$ cat src/rtl/cache_pkg.sv
// Shared types and sizing helpers for the cache line refill path.
package cache_pkg;

  typedef enum logic [1:0] {
    ST_IDLE    = 2'd0,
    ST_COLLECT = 2'd1,
    ST_WRITE   = 2'd2
  } fill_state_e;

  localparam int DEF_LINE_SIZE_BYTES = 4;
  localparam int DEF_WAYS            = 4;
  localparam int DEF_BEAT_BYTES      = 1;

  function automatic int calc_beats(input int line_bytes, input int beat_bytes);
    return line_bytes / beat_bytes;
  endfunction

  // Beat counter needs at least one bit even for a single-beat line.
  function automatic int calc_cnt_w(input int beats);
    return (beats <= 1) ? 1 : $clog2(beats);
  endfunction

endpackage

$ cat src/rtl/way_sel_decode.sv
// Priority decode of a victim-way select to one-hot (highest set bit wins),
// plus a flag telling whether the raw select was already exactly one-hot.
module way_sel_decode #(
  parameter int WAYS = 4
) (
  input  logic [WAYS-1:0] sel,
  output logic [WAYS-1:0] onehot,
  output logic            is_onehot
);

  always_comb begin
    onehot = '0;
    for (int i = 0; i < WAYS; i++) begin
      if (sel[i]) begin
        onehot    = '0;
        onehot[i] = 1'b1;
      end
    end
  end

  assign is_onehot = (sel != '0) && ((sel & (sel - 1'b1)) == '0);

endmodule

$ cat src/rtl/cache_line_fill.sv
// Refill line assembler: collects beats into a line buffer, then writes one way.
// Optional build macro CACHE_FILL_ONEHOT_CHECK_EN rejects non-one-hot way selects.
//
// state   | meaning
// --------+------------------------------------------------------------
// IDLE    | waiting for a fill start; beats not accepted
// COLLECT | accepting beats into the line buffer
// WRITE   | one-cycle write of the buffer into the latched way, done pulse
module cache_line_fill
  import cache_pkg::*;
#(
  parameter int LINE_SIZE_BYTES = DEF_LINE_SIZE_BYTES,
  parameter int WAYS            = DEF_WAYS,
  parameter int BEAT_BYTES      = DEF_BEAT_BYTES
) (
  input  logic                         i_clk,
  input  logic                         i_rst,
  input  logic                         i_fill_start,
  input  logic [WAYS-1:0]              i_way_sel,
  input  logic                         i_beat_valid,
  input  logic [BEAT_BYTES*8-1:0]      i_beat_data,
  output logic                         o_beat_ready,
  output logic [WAYS-1:0]              o_way_we,
  output logic [LINE_SIZE_BYTES*8-1:0] o_way_data,
  output logic                         o_busy,
  output logic                         o_done,
  output logic                         o_err
);

  localparam int BEATS  = calc_beats(LINE_SIZE_BYTES, BEAT_BYTES);
  localparam int CNT_W  = calc_cnt_w(BEATS);
  localparam int BEAT_W = BEAT_BYTES * 8;
  localparam int LINE_W = LINE_SIZE_BYTES * 8;

  fill_state_e       state_q, state_d;
  logic [WAYS-1:0]   way_q;
  logic [WAYS-1:0]   dec_onehot;
  logic              dec_is_onehot;
  logic [LINE_W-1:0] line_q;
  logic [CNT_W-1:0]  cnt_q;
  logic              err_q;
  logic              start_ok;
  logic              start_bad;
  logic              beat_hs;
  logic              last_beat;

  way_sel_decode #(.WAYS(WAYS)) u_dec (
    .sel       (i_way_sel),
    .onehot    (dec_onehot),
    .is_onehot (dec_is_onehot)
  );

`ifdef CACHE_FILL_ONEHOT_CHECK_EN
  assign start_ok  = i_fill_start & dec_is_onehot;
  assign start_bad = i_fill_start & ~dec_is_onehot;
`else
  logic unused_is_onehot;
  assign unused_is_onehot = dec_is_onehot;
  assign start_ok  = i_fill_start;
  assign start_bad = 1'b0;
`endif

  assign beat_hs   = (state_q == ST_COLLECT) && i_beat_valid;
  assign last_beat = (cnt_q == CNT_W'(BEATS - 1));

  always_comb begin
    state_d = state_q;
    case (state_q)
      ST_IDLE:    if (start_ok) state_d = ST_COLLECT;
      ST_COLLECT: if (beat_hs && last_beat) state_d = ST_WRITE;
      ST_WRITE:   state_d = ST_IDLE;
      default:    state_d = ST_IDLE;
    endcase
  end

  always_ff @(posedge i_clk) begin
    if (i_rst) begin
      state_q <= ST_IDLE;
      way_q   <= '0;
      line_q  <= '0;
      cnt_q   <= '0;
      err_q   <= 1'b0;
    end else begin
      state_q <= state_d;
      err_q   <= 1'b0;
      case (state_q)
        ST_IDLE: begin
          err_q <= start_bad;
          if (start_ok) begin
            way_q  <= dec_onehot;
            line_q <= '0;
            cnt_q  <= '0;
          end
        end
        ST_COLLECT: begin
          if (beat_hs) begin
            line_q[BEAT_W*int'(cnt_q) +: BEAT_W] <= i_beat_data;
            // Hold on the last beat so the counter never wraps within a fill.
            if (!last_beat) cnt_q <= cnt_q + 1'b1;
          end
        end
        default: ;
      endcase
    end
  end

  assign o_beat_ready = (state_q == ST_COLLECT);
  assign o_busy       = (state_q != ST_IDLE);
  assign o_done       = (state_q == ST_WRITE);
  assign o_way_we     = (state_q == ST_WRITE) ? way_q : '0;
  assign o_way_data   = line_q;
  assign o_err        = err_q;

endmodule

$ cat config.mk
export PLATFORM = ihp-sg13g2
export DESIGN_NAME = cache_line_fill
export DESIGN_NICKNAME = d
export VERILOG_FILES = /design/src/rtl/cache_pkg.sv /design/src/rtl/way_sel_decode.sv /design/src/rtl/cache_line_fill.sv
export SDC_FILE = /design/constraint.sdc
export NUM_CORES = 1
export LEC_CHECK = 0
export ABC_AREA = 1
export BUFFER_PORTS_ARGS = -buffer_cell sg13g2_buf_2
export CAP_MARGIN = 20
export CORE_MARGIN = 20
export CORE_UTILIZATION = 40
export DETAILED_ROUTE_END_ITERATION = 8
export GPL_TIMING_DRIVEN = 0
export HOLD_SLACK_MARGIN = 0.1
export PLACE_DENSITY = 0.71
export SYNTH_ARGS = -nofsm -noshare
export SYNTH_HDL_FRONTEND = slang
export SYNTH_SLANG_ARGS = --single-unit
$ cat constraint.sdc
create_clock -name i_clk -period 0.8 [get_ports i_clk]
set_input_delay 0.16 -clock i_clk [delete_from_list [all_inputs] [get_ports i_clk]]
set_output_delay 0.16 -clock i_clk [all_outputs]
set_load 0.01 [all_outputs]
==> results of run 1 <==
==> synth_stat cells, types with 2 or more instances <==
library cell and number:
o21ai_1 3, nand2_2 6, buf_1 3, inv_1 21, nor2_1 8, nand3_1 15, nor3_1 5, dfrbpq_1 40
a21oi_1 20, nor2b_1 2, buf_2 4, nand2_1 74, nand4_1 10
==> stage by stage <==
stage,utilization (%),worst slack [ns]
after global placement,52.2,-0.129
after floorplan,-,0.0165
after CTS,57.6,-0.198
after global routing,60.5,-0.254
after detailed placement,53.0,-0.307
final,60.5,-0.196
==> flip-flops by register name, indices dropped and copies added (netlist names) <==
register,flops
o_way_data,32
way_q,4
state_q,2
cnt_q,2
==> logic make-up (layout without fill, tap and decap cells) <==
| family | Yosys count | count (layout) | share of synthesized area [%] |
|---|---|---|---|
| and+or+nand+nor | 123 | 123 | 29.4 |
| DFF | 40 | 40 | 57.6 |
| buffers and inverters | 30 | 123 | 6.08 |
| AOI/OAI and AO/OA | 24 | 24 | 6.45 |
| other | 2 | 41 | 0.427 |
==> power breakdown <==
| group | internal (mW) | total, mW | switching (mW) |
|---|---|---|---|
| clock | 0.412 | 0.849 | 0.438 |
| combinational | 0.155 | 0.386 | 0.231 |
| sequential | 2.75 | 2.76 | 0.0152 |
==> final timing paths <==
path | from | end | slack, ns
setup / recovery | state_q[1] | o_way_data[26] | -0.20
hold / removal | i_way_sel[1] | way_q[1] | 0.12
setup reg to reg | state_q[1] | o_way_data[26] | -0.20
hold reg to reg | o_way_data[28] | o_way_data[28] | 0.29
==> cell type report <==
cell class	instances	area share, %
Multi-Input combinational cell	147	28.1
Clock buffer	9	2.71
Buffer	8	2.29
Timing Repair Buffer	84	17.2
Tie cell	41	6.17
Sequential cell	40	40.7
Inverter	22	2.78
==> placed cells by master, fill, tap and decap left out, drive strengths merged <==
cell    synthesis  final
tiehi           1     40
inv            22     22
dfrbpq         40     40
nand3          15     15
tielo           1      1
nor3            5      5
nor2            9      9
o21ai           3      3
nand2          80     80
a21oi          20     20
nor2b           3      3
and2            1      1
buf             8    101
nand4          10     10
a22oi           1      1
==> layer usage <==
layer	track usage, %	vias to the layer above	routed length (um)
Metal1	-	960	-
Metal2	17.3	799	4590
Metal3	9.41	49	3390
Metal4	0.188	0	352
Metal5	0	-	0
==> repair_timing <==
action	CTS	global route
resized for setup	28	25
setup buffers	13	10
pin swaps	4	9
setup endpoints to repair	44	47
cloned	0	0
==> worst max-delay path, stage by stage (launching register included) <==
cell	delay (ns)
dfrbpq_2	0.21
inv_4	0.03
buf_1	0.09
nand3_1	0.13
nand2_2	0.13
nand2_2	0.16
nand2_1	0.06
a21oi_1	0.06
==> flow_summary.toml, run 1 <==
[cts]
clk_latency_ns = 0.23
htreeDepth = 3
tritoncts = "done"
holdBufCountCts = 0
cts.sinks = 40
ctsRootBufferMaster = "buf_4"
clockBufferDepth = 2
path_clk_slew_ns = 0.05
cts_made_buffers = 9

[place]
dp_hpwl_um = 5990
io_buffer_count = 52
gp_congestion = 0.513
dp.cells = 319
place_area_sq_um = 4220

[run_status]
status = "finished with violations"
violations = "negative setup slack"

[die]
start_util_pct = 42.7
taps = 0
die_area_sq_um = 17500
ios = 56
die_w_um = 132
die_h_um = 132
coreArea_sq_um = 7970
fp-row-count = 23

[sta]
layout_setup_ws_ns = -0.196
drv_slew = 0
finalHoldViolCount = 0
fin_hold_ws_ns = 0.120
min_period_ns = 0.996
period_share_pct = 125
fmax_mhz = 1000
fin_tns_setup_ns = -7.68
tightestPinTransition_ns = 0.194
slew_headroom_pct = 92.3
skew_ns = 0.00807
drv_fanout = 0
rsz0062_at_grt = "yes"
setup_viol = 46

[cells_and_area]
num-fill-cells = 449
seq_area_sq_um = 1960
final_area_sq_um = 4820
diodes = 0
drive_gt1_share_pct = 35.3
finalNonFillerCells = 351
nets = 369
area_growth_pct = 41.8
multi_input_comb_area_sq_um = 1360

[yosys]
synth_top_area_share_pct = 57.6
synthesis.instances = 219
postSynthAreaPerCell_sq_um = 15.5
seq_area_frac_synth_pct = 57.6
synth_largest_area_cell = "dfrbpq_1"
yosysWarnings = 1
synthTopCellsByArea = "dfrbpq_1 58%, nand2_1 16%, a21oi_1 5.3%, nand3_1 4.0%, inv_1 3.4%"
ys.flop_type = "dfrbpq_1"
synth-seq-cells = 40
syn_area_sq_um = 3400
yosysUniqueCellTypes = 21

[min_path]
hold_path.class = "input port to flip-flop"
min_path_cells = 3

[detailed_routing]
dr.pass1.iters = 4
drc_errors = 0
via_per_inst = 5.15
routed_wl_um = 8330
vias = 1808
drt-initial-drc-count = 68
wl_per_cell_um = 23.7
ant_nets = 0

[pwr]
peakVddDrop_mv = 6.37
leakagePower_nw = 221
power.total_mw = 4.00
power_density_nw_per_um2 = 829

[setup_path]
critPathMaxFanout = 8
path_class = "flip-flop to flip-flop"
crit_required_ns = 0.91
cp.arrival_ns = 1.10
startpoint_type = "flip-flop"
critical_path.endpoint_type = "flip-flop"
reg2reg_depth = 7

[global_route]
first_global_vias = 1797
grt_pass1_wl_um = 12100
grt_overflow = 0
grt_usage_pct = 6.47
grt_max_degree = 9
antenna_found_initial = 0

[run]
cap_violations = 0
Note: power is estimated with default switching activity, not from simulation.
==> inputs of run 2 (changes only) <==
PLACE_DENSITY = 0.68   (was 0.71)
clock period = 1.15 ns   (was 0.8 ns; I/O delays follow)
==> flow_summary.toml, run 2 (synthesis results as in run 1) <==
[run_status]
status = "complete, no violations"

[cells_and_area]
finalNonFillerCells = 329
largest_reg_flops = 32
final_common_cell = "nand2_1"
num-fill-cells = 479
drive_gt1_share_pct = 24.6
mostFrequentLayoutCells = "74 x nand2_1, 57 x buf_2, 40 x tiehi"
nets = 347
diodes = 0
final_util_pct = 55.1
final_area_sq_um = 4390
area_growth_pct = 29.1

[die]
die_h_um = 132
start_util_pct = 42.7
die_area_sq_um = 17500
taps = 0
die_w_um = 132
ios = 56
fp-row-count = 23
coreArea_sq_um = 7970

[detailed_routing]
route.metal4.wl_um = 147
ant_nets = 0
top_layer_used = "Metal4"
wl_per_cell_um = 22.8
drt-initial-drc-count = 62
vias = 1652
routed_wl_um = 7500
wl_metal2_um = 4130
wl_metal3_um = 3220
drc_errors = 0
via_per_inst = 5.02
dr.pass1.iters = 4

[place]
gp_congestion = 0.494
dp.cells = 319
dp_hpwl_um = 5970
place_area_sq_um = 4220
io_buffer_count = 52
dp_slack_ns = -0.0348

[sta]
period_share_pct = 94.3
skew_ns = 0.00467
min_period_ns = 1.08
drv_slew = 0
tightestPinTransition_ns = 0.334
drv_fanout = 0
slew_headroom_pct = 86.7
setup_viol = 0
finalHoldViolCount = 0
rsz0062_at_grt = "no"
layout_setup_ws_ns = 0.0653
fmax_mhz = 922

[cts]
ctsRootBufferMaster = "buf_4"
clk_latency_ns = 0.23
cts.sinks = 40
path_clk_slew_ns = 0.04
htreeDepth = 3
cts_made_buffers = 9
clockBufferDepth = 2
tritoncts = "done"

[setup_path]
path_class = "flip-flop to output pin"
startpoint_type = "flip-flop"
crit_required_ns = 0.92
critPathMaxFanout = 8
critical_path.endpoint_type = "output pin"
cp.arrival_ns = 0.85

[global_route]
antenna_found_initial = 0
grt_overflow = 0
first_global_vias = 1733
grt_pass1_wl_um = 11500
grt_max_degree = 9
grt_usage_pct = 6.23

[run]
cap_violations = 0

[pwr]
power.total_mw = 2.69
leakagePower_nw = 235
peakVddDrop_mv = 3.79
power_density_nw_per_um2 = 613

[min_path]
hold_path.class = "input port to flip-flop"
run 2: cell count changes in the layout (fill, tap and decap cells not counted), sizes merged:
cell / previous run / this run
buf: 101 / 79
run 2: final timing paths:
kind                                      from        endpoint  slack [ns]  cells after the start
worst max-delay path                state_q[0]     o_way_we[2]        0.07                      5
worst min-delay path                     i_rst        way_q[3]        0.18                      2
worst max register to register      state_q[1]  o_way_data[10]        0.12                      8
worst min register to register  o_way_data[11]  o_way_data[11]        0.29                      2
run 2: final cells by class:
type / count / area (sq um) / share of cell area, %
buffer: 8 / 81.6 / 1.86
clock buffer: 9 / 131 / 2.97
inverter: 22 / 125 / 2.85
multi-input combinational: 147 / 1220 / 27.9
sequential: 40 / 1960 / 44.7
tie: 41 / 298 / 6.77
timing repair buffer: 62 / 570 / 13.0
run 2: per-layer routing:
metal	vias to the layer above	global-route usage, %
Metal4	0	0.135
Metal5	-	0
Metal2	716	16.2
Metal3	19	9.49
Metal1	917	-
run 2: per-stage QoR:
| step | hold slack [ns] | setup TNS, ns |
|---|---|---|
| 4_1_cts | 0.174 | 0 |
| 5_1_grt | 0.166 | 0 |
| 2_1_floorplan | 0.280 | 0 |
| 3_3_place_gp | 0.280 | 0 |
| 3_5_place_dp | 0.283 | -0.152 |
| 6_report | 0.179 | 0 |
run 2: critical path: stages, from the launching register on:
cell,delay [ns]
dfrbpq_2,0.21
buf_2,0.09
buf_4,0.10
nor2_2,0.06
and2_1,0.09
buf_2,0.08
run 2: power by group:
group | switching [mW] | internal (mW) | total [mW]
Sequential | 0.00983 | 1.91 | 1.92
Combinational | 0.132 | 0.0620 | 0.194
Clock | 0.292 | 0.286 | 0.579
Total | 0.433 | 2.26 | 2.69
run 2: what timing repair did:
action | CTS | global route
endpoints found under the hold margin | 0 | 0
endpoints found under the setup margin | 5 | 9
setup buffers | 1 | 0
gates cloned | 0 | 0
resized for setup | 4 | 5
hold buffers | 0 | 0
==> inputs of run 3 (changes only) <==
GPL_TIMING_DRIVEN = default   (was 0)
==> flow_summary.toml, run 3 (synthesis results as in run 1) <==
[cts]
htreeDepth = 3
holdBufCountCts = 0
tritoncts = "done"
cts_made_buffers = 9
cts.sinks = 40
path_clk_slew_ns = 0.04
clk_latency_ns = 0.23
ctsRootBufferMaster = "buf_4"
clockBufferDepth = 2

[sta]
fmax_mhz = 946
period_share_pct = 92.0
slew_headroom_pct = 89.2
drv_fanout = 0
min_period_ns = 1.06
drv_slew = 0
skew_ns = 0.00361
fin_tns_setup_ns = 0
setup_viol = 0
finalHoldViolCount = 0
rsz0062_at_grt = "no"
tightestPinTransition_ns = 0.270

[place]
gp_congestion = 0.496
io_buffer_count = 54
dp_hpwl_um = 5900
place_area_sq_um = 4180

[cells_and_area]
nets = 343
final_area_sq_um = 4310
diodes = 0
mostFrequentLayoutCells = "74 x nand2_1, 55 x buf_2, 40 x tiehi"
num-fill-cells = 490
drive_gt1_share_pct = 22.8
largest_reg_flops = 32
area_growth_pct = 26.8
final_common_cell = "nand2_1"

[pwr]
switchingPower_uw = 436
intPower_mw = 2.25
seqPwrFrac_pct = 71.4
peakVddDrop_mv = 4.83
pwr-share-comb_pct = 6.9
power.total_mw = 2.69
swShare_pct = 16.2
power_density_nw_per_um2 = 623
power_frac_clock_pct = 21.7
leakagePower_nw = 237

[run]
cap_violations = 0

[die]
start_util_pct = 42.7
die_h_um = 132
ios = 56
taps = 0
die_area_sq_um = 17500
coreArea_sq_um = 7970
fp-row-count = 23
die_w_um = 132

[detailed_routing]
routed_wl_um = 7320
top_layer_used = "Metal4"
drc_errors = 0
wl_metal2_um = 3820
ant_nets = 0
via_per_inst = 5.12
dr.pass1.iters = 4
route.metal4.wl_um = 152
wl_per_cell_um = 22.5
wl_metal3_um = 3340
drt-initial-drc-count = 73
vias = 1663

[setup_path]
crit_required_ns = 0.92
critPathMaxFanout = 5
critical_path.endpoint_type = "output pin"
cp.arrival_ns = 0.83
startpoint_type = "flip-flop"
path_class = "flip-flop to output pin"

[global_route]
grt_max_degree = 9
grt_pass1_wl_um = 11500
antenna_found_initial = 0
grt_usage_pct = 6.17
first_global_vias = 1798
grt_overflow = 0

[min_path]
hold_path.class = "input port to flip-flop"

[run_status]
status = "complete, no violations"
run 3: changes by cell type in the layout (fill, tap and decap cells not counted):
cell	delta
nor2_2	-1
dfrbpq_2	-1
buf_1	+1
buf_2	-2
dfrbpq_1	+1
buf_4	-1
buf_8	-2
nor2_1	+1
run 3: per-stage QoR:
stage                     worst slack (ns)  hold WS, ns  cells  util [%]
after floorplan                      0.312        0.280    258         -
after global placement               0.154        0.285    316      52.4
after detailed placement             0.115        0.285    316      52.4
after CTS                           0.0443        0.185    325      54.1
after global routing                0.0284        0.182    325      54.1
final                               0.0924        0.192    325      54.1
run 3: worst max-delay path, stage by stage (launching register included):
cell	delay [ns]
dfrbpq_2	0.21
buf_2	0.11
nor2_1	0.10
and2_1	0.10
buf_2	0.08
run 3: routing by layer:
layer,vias up,track usage [%]
Metal1,908,-
Metal3,35,9.63
Metal2,720,15.8
Metal4,0,0
Metal5,-,0
run 3: final timing paths:
check	startpoint	endpoint	slack, ns	depth (start not counted)
hold reg to reg	o_way_data[28]	o_way_data[28]	0.30	2
setup / recovery	state_q[0]	o_way_we[2]	0.09	4
hold / removal	i_way_sel[1]	way_q[1]	0.19	3
setup reg to reg	state_q[1]	o_way_data[15]	0.16	7
run 3: final cells by class:
type	count	area [sq um]	share of cell area (%)
Sequential cell	40	1960	45.5
Multi-Input combinational cell	147	1220	28.3
Clock buffer	9	131	3.03
Timing Repair Buffer	66	579	13.4
Inverter	22	125	2.90
Tie cell	41	298	6.90
run 3: power by group through the flow:
stage                     sequential [mW]  combinational, mW  clock (mW)
final                                1.92              0.185       0.583
after global routing                 1.92              0.211       0.658
after CTS                            1.92              0.183       0.605
after detailed placement             1.94              0.182           0
after global placement               1.94              0.179           0
after floorplan                      1.94              0.112           0
run 3: timing repair:
action / in CTS / in global routing
endpoints found under the hold margin: 0 / 0
endpoints found under the setup margin: 0 / 1
setup buffers: 0 / 0
gates resized for setup: 0 / 2
